===== config.mk =====
export PLATFORM = ihp-sg13g2
export DESIGN_NAME = cdac_tx
export DESIGN_NICKNAME = d
export VERILOG_FILES = /design/src/rtl/cdac_tx.sv
export SDC_FILE = /design/constraint.sdc
export NUM_CORES = 1
export LEC_CHECK = 0
export ABC_CLOCK_PERIOD_IN_PS = 2400
export BUFFER_PORTS_ARGS = -buffer_cell sg13g2_buf_2
export CAP_MARGIN = 10
export CORE_AREA = 22 22 85 88
export CTS_CLUSTER_SIZE = 4
export DETAILED_ROUTE_END_ITERATION = 7
export DIE_AREA = 0 0 107 110
export PLACE_DENSITY = 0.69
export SYNTH_ARGS = -nofsm -noshare
export SYNTH_HDL_FRONTEND = slang
export SYNTH_SLANG_ARGS = --single-unit

===== constraint.sdc =====
create_clock -name clk -period 2.4 [get_ports clk]
set_input_delay 0.24 -clock clk [delete_from_list [all_inputs] [get_ports clk]]
set_output_delay 0.24 -clock clk [all_outputs]
set_load 0.02 [all_outputs]

===== src/rtl/cdac_tx.sv =====
// cdac_tx: transmits frames of 'C','D','A','C' over a valid/ready byte bus, with idle gaps between frames.
// Optional feature macro CDAC_TX_ERR_INJ_EN adds an err_inj input that replaces 'A' with 'B' in each frame.
module cdac_tx #(
    parameter int          NFRAMES_W = 4,
    parameter int          GAP       = 2,
    parameter logic [7:0]  IDLE_BYTE = 8'h00
) (
    input  logic                 clk,
    input  logic                 rst,
    input  logic                 start,
    input  logic [NFRAMES_W-1:0] nframes,
`ifdef CDAC_TX_ERR_INJ_EN
    input  logic                 err_inj,
`endif
    input  logic                 ready,
    output logic [7:0]           data,
    output logic                 valid,
    output logic                 busy,
    output logic                 done
);

    localparam int GW = (GAP > 0) ? (($clog2(GAP + 1) > 0) ? $clog2(GAP + 1) : 1) : 1;
    localparam logic [NFRAMES_W-1:0] ONE_F = NFRAMES_W'(1);
    localparam logic [GW-1:0]        ONE_G = GW'(1);
    localparam logic [GW-1:0]        GAP_LOAD = GW'(GAP - 1);

    typedef enum logic [2:0] {
        IDLE   = 3'd0,
        S_C1   = 3'd1,
        S_D    = 3'd2,
        S_A    = 3'd3,
        S_C2   = 3'd4,
        S_GAP  = 3'd5,
        S_DONE = 3'd6
    } state_t;

    state_t               state_r, state_s;
    logic [NFRAMES_W-1:0] cnt_r, cnt_s;
    logic [GW-1:0]        gap_r, gap_s;
    logic                 err_r, err_s;
    logic [7:0]           data_s;
    logic                 valid_s;

    // Next-state logic; byte states advance only on an accepted transfer
    always_comb begin
        state_s = state_r;
        cnt_s   = cnt_r;
        gap_s   = gap_r;
        err_s   = err_r;
        case (state_r)
            IDLE: begin
                if (start) begin
                    cnt_s = nframes;
`ifdef CDAC_TX_ERR_INJ_EN
                    err_s = err_inj;
`else
                    err_s = 1'b0;
`endif
                    if (nframes == {NFRAMES_W{1'b0}}) begin
                        state_s = S_DONE;
                    end else begin
                        state_s = S_C1;
                    end
                end else begin
                    state_s = IDLE;
                end
            end
            S_C1: begin
                if (ready) state_s = S_D; else state_s = S_C1;
            end
            S_D: begin
                if (ready) state_s = S_A; else state_s = S_D;
            end
            S_A: begin
                if (ready) state_s = S_C2; else state_s = S_A;
            end
            S_C2: begin
                if (ready) begin
                    cnt_s = cnt_r - ONE_F;
                    if (cnt_r == ONE_F) begin
                        state_s = S_DONE;
                    end else if (GAP > 0) begin
                        state_s = S_GAP;
                        gap_s   = GAP_LOAD;
                    end else begin
                        state_s = S_C1;
                    end
                end else begin
                    state_s = S_C2;
                end
            end
            S_GAP: begin
                if (gap_r == {GW{1'b0}}) begin
                    state_s = S_C1;
                end else begin
                    gap_s = gap_r - ONE_G;
                end
            end
            S_DONE:  state_s = IDLE;
            default: state_s = IDLE;
        endcase
    end

    // Output decode from the next state so data/valid can be registered with zero extra latency
    always_comb begin
        data_s  = IDLE_BYTE;
        valid_s = 1'b0;
        case (state_s)
            S_C1: begin valid_s = 1'b1; data_s = 8'd67; end
            S_D:  begin valid_s = 1'b1; data_s = 8'd68; end
            S_A:  begin valid_s = 1'b1; data_s = err_s ? 8'd66 : 8'd65; end
            S_C2: begin valid_s = 1'b1; data_s = 8'd67; end
            default: begin valid_s = 1'b0; data_s = IDLE_BYTE; end
        endcase
    end

    // State, counters and registered outputs
    always_ff @(posedge clk or negedge rst) begin
        if (!rst) begin
            state_r <= IDLE;
            cnt_r   <= {NFRAMES_W{1'b0}};
            gap_r   <= {GW{1'b0}};
            err_r   <= 1'b0;
            data    <= IDLE_BYTE;
            valid   <= 1'b0;
            busy    <= 1'b0;
            done    <= 1'b0;
        end else begin
            state_r <= state_s;
            cnt_r   <= cnt_s;
            gap_r   <= gap_s;
            err_r   <= err_s;
            data    <= data_s;
            valid   <= valid_s;
            busy    <= (state_s != IDLE);
            done    <= (state_s == S_DONE);
        end
    end

endmodule


==> reports/results.ini, run 1 <==
[final_layout]
utilization_pct=44.7
fillers=257
antenna_cells=0
syn_to_final_growth_pct=8.27
drive_gt1_share_pct=17.8
final_net_count=139

[floorplanning]
ios=19
rows=17
die_area_sq_mm=0.0118
nWellTaps=0
start_util_pct=41.3
die_w_um=107
core_sq_mm=0.00404
die_h_um=110

[yosys]
syn_inst=110
yosys_warnings=1
ys_ff_latch=16
synth_largest_area_cell=dfrbpq_1
synthesis.area_sq_mm=0.00167
synth_top_area_share_pct=47.0
synth_cell_type_count=27
post_synth.cell_area_avg_sq_um=15.2
synthTopCellsByArea=dfrbpq_1 47%, o21ai_1 5.4%, nor2_1 5.2%
synth-seq-area-share_pct=47.0

[placement]
place_hpwl_mm=2.16
io_buffers=14
gp_congestion=0.473

[sta]
timing.final.crit_share_pct=46.5
fin_worst_skew_ns=0.00553
drv_fanout=0
slew_headroom_pct=88.4
worstMarginPinSlew_ns=0.291
layout_min_cycle_time_ns=1.12
rsz0062_at_grt=false
finalSetupTns_ns=0
slew_violations=0
final-hold-violation-count=0
finalSetupViolCount=0
clock.fmax_mhz=895

[power]
power_leakage_nw=145
ir_worst_vdd_mv=2.99
totalPowerFinal_uw=977
p_per_area_mw_per_mm2=541

[routing]
wl_mm=2.73
post-route-drc-count=0
drt_iter0_drc=94
drtAntennaViolNets=0
drt_pass1_iterations=4
routedWlPerCell_um=21.2
viasPerCell=5.91
num_vias=762

[clock_tree]
cts_setup_buffers=0
cts_resized=0
clock_sink_count=16
cts_inserted_buffers=5
clock_path_buffers=2
insertion_delay_ns=0.18
cts_root_buf=buf_2
tritoncts=built
path_clk_slew_ns=0.05
hold_buffers=0
htreeDepth=2

[global_route]
antenna_found_initial=0
grt_max_degree=9
grt.overflow.total=0
grt_pass1_wl_mm=4.52
grt_pass1_vias=768
track_usage_pct=3.64

[flow_run]
max_cap_violations=0

[run_status]
status=finished, final reports clean

[setup_path]
worstPathArrival_ns=1.17
start_kind=flip-flop
cp-end-kind=flip-flop
path_class=flip-flop to flip-flop
worstPathMaxFanout=8
r2r_cells=5
required_ns=2.46

[hold_path]
min_path_type=input port to async pin

kinds of logic after synthesis:
logic type,count (synthesis),share of synthesized area [%]
xor gates and xnor gates,1,0.871
AOI/OAI and AO/OA,25,16.1
and+or+nand+nor,49,26.0
muxes,1,1.09
other,1,0.435
buffers and inverters,17,8.49
DFF,16,47.0
cell type report:
class | instances | area (sq um) | area share, %
tie | 4 | 29.0 | 1.61
clock buffer | 5 | 45.4 | 2.51
timing repair buffer | 19 | 163 | 9.05
multi-input combinational | 76 | 735 | 40.7
sequential | 16 | 784 | 43.4
inverter | 9 | 49.0 | 2.71
Yosys cell counts:
library cell	number
a21o_1	3
a21oi_1	5
a221oi_1	5
a22oi_1	2
and2_1	1
and2_2	1
buf_1	5
buf_2	1
buf_8	2
dfrbpq_1	16
inv_1	9
mux2_1	1
nand2_1	5
nand2_2	1
nand2b_1	6
nand2b_2	1
nand3_1	4
nor2_1	12
nor2b_1	6
nor2b_2	1
nor3_1	1
nor4_1	2
o21ai_1	10
or2_1	7
or3_1	1
tielo	1
xnor2_1	1
stage by stage:
| stage | instances | worst slack, ns | instance area, sq um | hold WS (ns) |
|---|---|---|---|---|
| after global routing | 129 | 1.15 | 1810 | 0.233 |
| after global placement | 124 | 1.28 | 1760 | 0.278 |
| after floorplan | 113 | 1.48 | 1690 | 0.265 |
| after detailed placement | 124 | 1.28 | 1760 | 0.284 |
| final | 129 | 1.28 | 1810 | 0.253 |
| after CTS | 129 | 1.28 | 1810 | 0.248 |
state kept, by name, indices dropped and copies added (netlist names):
register	flops
valid	1
err_r	1
busy	1
gap_r	2
cnt_r	4
state_r	3
done	1
data	3
layer usage:
metal   vias up  track usage (%)  wire length [um]
Metal1      413                -                 -
Metal2      335             9.84              1540
Metal3       14             5.22              1120
Metal4        0                0                75
Metal5        -                0                 0
worst paths after layout:
check,from,end,slack (ns)
min,rst,cnt_r[1],0.25
min in group clk,nframes[0],cnt_r[0],0.25
max,state_r[2],data[1],1.28
max reg2reg,state_r[2],data[1],1.28
max in group asynchronous,rst,data[1],1.87
min reg2reg,err_r,err_r,0.30
power by group:
group          internal [mW]  total [mW]  switching, mW
clock network         0.0411      0.0952         0.0540
registers              0.494       0.536         0.0426
logic                  0.157       0.345          0.188
total                  0.692       0.977          0.285
worst max-delay path, cell delays in order, from the launching register on:
cell and delay, ns:
dfrbpq_1 0.21, buf_1 0.16, nor2_1 0.13, and2_1 0.13, a221oi_1 0.23, a21o_1 0.16
placed cells by master (no fill, tap or decap), drive strengths merged, types with 5 or more instances in the layout:
master  count
a21oi       5
a221oi      5
buf        24
dfrbpq     16
inv         9
nand2       6
nand2b      7
nor2       12
nor2b       7
o21ai      10
or2         7
No activity file was read; power rests on OpenSTA's default activity.
==> inputs of run 2 (changes only) <==
--- a/config.mk
+++ b/config.mk
@@ -5,7 +5,7 @@
 export SDC_FILE = /design/constraint.sdc
 export NUM_CORES = 1
 export LEC_CHECK = 0
-export ABC_CLOCK_PERIOD_IN_PS = 2400
+export ABC_CLOCK_PERIOD_IN_PS = 1100
 export BUFFER_PORTS_ARGS = -buffer_cell sg13g2_buf_2
 export CAP_MARGIN = 10
 export CORE_AREA = 22 22 85 88
==> constraint.sdc (replaced) <==
create_clock -name clk -period 1.1 [get_ports clk]
set_input_delay 0.11 -clock clk [delete_from_list [all_inputs] [get_ports clk]]
set_output_delay 0.11 -clock clk [all_outputs]
set_load 0.02 [all_outputs]
==> run 2 against run 1 <==
First-iteration DRC count shrank 63%. Critical path depth is 1 lower. Clock power up 130%. Global-route usage rose by 0.13 points. Routed wire length grew 2.1%. Hold slack got worse by 0.15 ns. Fmax increased by 9.3%. Sequential share of layout area shrank 0.35 points. Count of clock-buffer cells in the layout unchanged. Critical path type unchanged. Critical endpoint is now data[0].
==> reports/results.ini, run 2 (synthesis gave the netlist of run 1 again) <==
[clock_tree]
htreeDepth=2
tritoncts=built
path_clk_slew_ns=0.06
cts_inserted_buffers=5
cts_resized=0
insertion_delay_ns=0.19
hold_buffers=0
cts_setup_buffers=0
clock_path_buffers=2
clock_sink_count=16
cts_root_buf=buf_2

[sta]
timing.final.crit_share_pct=92.9
worstMarginPinSlew_ns=0.207
layout_min_cycle_time_ns=1.02
slew_headroom_pct=91.7
finalSetupViolCount=0
clock.fmax_mhz=979
finalSetupTns_ns=0
rsz0062_at_grt=false
slew_violations=0
final-hold-violation-count=0
drv_fanout=0
fin_worst_skew_ns=0.0129

[final_layout]
largest_reg_flops=4
largest_registers=cnt_r: 4 flops, data: 3 flops, state_r: 3 flops
layout_common_cells=19 x buf_2, 16 x dfrbpq_1, 12 x nor2_1
syn_to_final_growth_pct=9.14
final_net_count=141
drive_gt1_share_pct=17.6
top_register=cnt_r
fillers=265
utilization_pct=45.0
finalNonFillerCells=131
antenna_cells=0
mostFrequentLayoutCell=buf_2

[floorplanning]
die_area_sq_mm=0.0118
start_util_pct=41.3
die_w_um=107
die_h_um=110
nWellTaps=0
ios=19
rows=17
core_sq_mm=0.00404

[placement]
dp_cells=126
place_hpwl_mm=2.21
gp_congestion=0.473
io_buffers=14

[routing]
post-route-drc-count=0
top_layer_used=Metal4
num_vias=777
metal3_wirelength_mm=1.19
wl_metal2_mm=1.55
drtAntennaViolNets=0
viasPerCell=5.93
wl_mm=2.79
drt_pass1_iterations=4
drt_iter0_drc=35
dr_wl_metal4_um=49
routedWlPerCell_um=21.3

[global_route]
grt_pass1_vias=847
grt_max_degree=9
grt.overflow.total=0
grt_pass1_wl_mm=4.69
track_usage_pct=3.77
antenna_found_initial=0

[setup_path]
worstPathMaxFanout=8
crit_chain=nor2_1 > mux2_1 > a221oi_1 > a21o_1
start_kind=flip-flop
cp-end-kind=flip-flop
crit_slowest_cell=dfrbpq_1
slowest_delay_ns=0.24
worstPathArrival_ns=1.09
required_ns=1.17
cp_num_buf_inv=0
cp_top_family=compound AO/OA/AOI/OAI gates
path_class=flip-flop to flip-flop

[hold_path]
min_path_type=input port to flip-flop

[power]
p_per_area_mw_per_mm2=1170
totalPowerFinal_mw=2.13
ir_worst_vdd_mv=5.49
power_leakage_nw=143

[flow_run]
max_cap_violations=0

[run_status]
status=finished, final reports clean

[run 2: worst paths after layout]
path	from	to	slack, ns	cells after the start
max	state_r[0]	data[0]	0.08	4
min	nframes[0]	cnt_r[0]	0.1	3
max reg2reg	state_r[0]	data[0]	0.08	4
min reg2reg	err_r	err_r	0.30	2
max in group asynchronous	rst	done	0.69	2
min in group asynchronous	rst	cnt_r[0]	0.12	1
[run 2: layout make-up]
class                           instances  area (sq um)  area share, %
Tie cell                                4          29.0           1.60
Sequential cell                        16           784           43.1
Clock buffer                            5          45.4           2.49
Timing Repair Buffer                   21           178           9.77
Inverter                                9          49.0           2.69
Multi-Input combinational cell         76           735           40.4
[run 2: routing by layer]
metal / track usage (%) / vias to the layer above
Metal5: 0 / -
Metal1: - / 415
Metal2: 9.93 / 351
Metal3: 5.64 / 11
Metal4: 0 / 0
[run 2: metrics by stage]
step           area (sq um)  setup WS (ns)  hold WS, ns
6_report               1820         0.0782       0.0992
5_1_grt                1820        0.00659       0.0980
4_1_cts                1820         0.0932        0.103
3_5_place_dp           1770          0.113        0.288
3_3_place_gp           1770          0.143        0.278
2_1_floorplan          1690          0.213        0.207
[run 2: where the power goes]
part           internal (mW)  total [mW]  switching (mW)
Clock                 0.0898       0.215           0.125
Sequential              1.08        1.17          0.0975
Combinational          0.344       0.745           0.402
Total                   1.51        2.13           0.624
[run 2: worst reg2reg max path: cells and delay by family (launching register included)]
family / cells / stage delay (ns)
AO/OA/AOI/OAI: 2 / 0.37
flip-flops: 1 / 0.24
multiplexers: 1 / 0.18
AND/OR/NAND/NOR: 1 / 0.12
==> inputs of run 3 (changes only) <==
--- a/config.mk
+++ b/config.mk
@@ -8,11 +8,13 @@
 export ABC_CLOCK_PERIOD_IN_PS = 1100
 export BUFFER_PORTS_ARGS = -buffer_cell sg13g2_buf_2
 export CAP_MARGIN = 10
-export CORE_AREA = 22 22 85 88
+export CELL_PAD_IN_SITES_DETAIL_PLACEMENT = 0
+export CELL_PAD_IN_SITES_GLOBAL_PLACEMENT = 1
+export CORE_MARGIN = 22
+export CORE_UTILIZATION = 42
 export CTS_CLUSTER_SIZE = 4
 export DETAILED_ROUTE_END_ITERATION = 7
-export DIE_AREA = 0 0 107 110
-export PLACE_DENSITY = 0.69
+export PLACE_DENSITY = 0.83
 export SYNTH_ARGS = -nofsm -noshare
 export SYNTH_HDL_FRONTEND = slang
 export SYNTH_SLANG_ARGS = --single-unit
==> run 3 against run 2 <==
Clock skew is 0.0054 ns lower. Critical path depth is the same. Hold slack better by 0.028 ns. Fmax increased by 2.6%. Flip-flop and latch count unchanged. Non-clock buffer count is 1 higher. Count of clock-buffer cells in the layout is the same. Largest power group unchanged.
==> reports/results.ini, run 3 (synthesis gave the netlist of run 1 again) <==
[floorplanning]
start_util_pct=43.8
rows=16
die_area_sq_mm=0.0115
core_sq_mm=0.00380
ios=19
die_w_um=107
die_h_um=107
nWellTaps=0

[sta]
drv_fanout=0
timing.final.crit_share_pct=90.6
clock.fmax_mhz=1000
worstMarginPinSlew_ns=0.233
slew_headroom_pct=90.7
finalSetupViolCount=0
final-hold-violation-count=0
rsz0062_at_grt=false
fin_worst_skew_ns=0.00755
finalSetupTns_ns=0
slew_violations=0
layout_min_cycle_time_ns=0.996

[placement]
io_buffers=14
place_hpwl_mm=2.23
gp_congestion=0.468

[clock_tree]
tritoncts=built
cts_setup_buffers=0
htreeDepth=2
path_clk_slew_ns=0.05
clock_sink_count=16
cts_inserted_buffers=5
cts_root_buf=buf_2
hold_buffers=0
insertion_delay_ns=0.18
clock_path_buffers=2

[setup_path]
worstPathArrival_ns=1.05
path_class=flip-flop to flip-flop
cp-end-kind=flip-flop
required_ns=1.16
rrSetupSlack_ns=0.10
start_kind=flip-flop
worstPathMaxFanout=6

[global_route]
grt_pass1_wl_mm=4.43
grt_max_degree=9
antenna_found_initial=0
grt.overflow.total=0
grt_pass1_vias=745
track_usage_pct=3.71

[final_layout]
final_net_count=142
mostFrequentLayoutCell=buf_2
drive_gt1_share_pct=18.2
largest_reg_flops=4
top_register=cnt_r
layout_common_cells=19 x buf_2, 16 x dfrbpq_1, 12 x nor2_1
syn_to_final_growth_pct=9.79
antenna_cells=0
largest_registers=cnt_r: 4 flops, data: 3 flops, state_r: 3 flops
fillers=245

[power]
p_per_area_mw_per_mm2=1170
totalPowerFinal_mw=2.15
ir_worst_vdd_mv=7.38
power_leakage_nw=128

[routing]
drt_pass1_iterations=3
drt_iter0_drc=25
wl_mm=2.76
drtAntennaViolNets=0
num_vias=758
post-route-drc-count=0
viasPerCell=5.74
routedWlPerCell_um=20.9

[hold_path]
min_path_type=input port to flip-flop

[flow_run]
max_cap_violations=0

[run_status]
status=finished, final reports clean

## run 3: final cells by class
| class | instances | area, sq um | area share [%] |
|---|---|---|---|
| repair buffers | 22 | 185 | 10.1 |
| inverters | 9 | 49.0 | 2.68 |
| flip-flops and latches | 16 | 784 | 42.8 |
| tie cells | 4 | 29.0 | 1.59 |
| clock buffers | 5 | 45.4 | 2.48 |
| multi-input cells | 76 | 738 | 40.3 |
## run 3: what timing repair did
item | in CTS | in global routing
endpoints found under the hold margin | 0 | 0
endpoints found under the setup margin | 0 | 2
gates resized for setup | 0 | 1
## run 3: path summary, 6_finish.rpt
kind / from / to / depth (start not counted)
max: state_r[0] / data[0] / 4
max reg2reg: state_r[0] / data[0] / 4
max in group asynchronous: rst / cnt_r[3] / 2
min in group asynchronous: rst / data[2] / 2
min reg2reg: err_r / err_r / 2
min: nframes[1] / cnt_r[1] / 3
## run 3: power by group
part / switching (mW) / internal [mW] / total, mW
Combinational: 0.407 / 0.354 / 0.761
Clock: 0.121 / 0.0899 / 0.211
Sequential: 0.100 / 1.08 / 1.18
Total: 0.628 / 1.52 / 2.15
## run 3: per-layer routing
| layer | part of all wire (%) | vias up | routed length, um | GRT usage (%) |
|---|---|---|---|---|
| Metal1 | - | 418 | - | - |
| Metal2 | 55 | 332 | 1530 | 9.63 |
| Metal3 | 44 | 8 | 1210 | 5.74 |
| Metal4 | 0.91 | 0 | 25 | 0 |
| Metal5 | 0 | - | 0 | 0 |
## run 3: through the flow
stage,setup slack (ns),util [%],instances,hold slack [ns],instance area (sq um)
after floorplan,0.213,-,113,0.207,1690
after global placement,0.139,46.9,127,0.290,1780
after detailed placement,0.105,46.9,127,0.283,1780
after CTS,0.0678,48.0,132,0.118,1830
after global routing,0.00804,48.1,132,0.117,1830
final,0.104,48.1,132,0.127,1830
## run 3: critical path: stages, from the launching register on
cell and delay (ns):
dfrbpq_1 0.23, nor2_1 0.12, mux2_1 0.18, a221oi_1 0.20, a21o_1 0.15
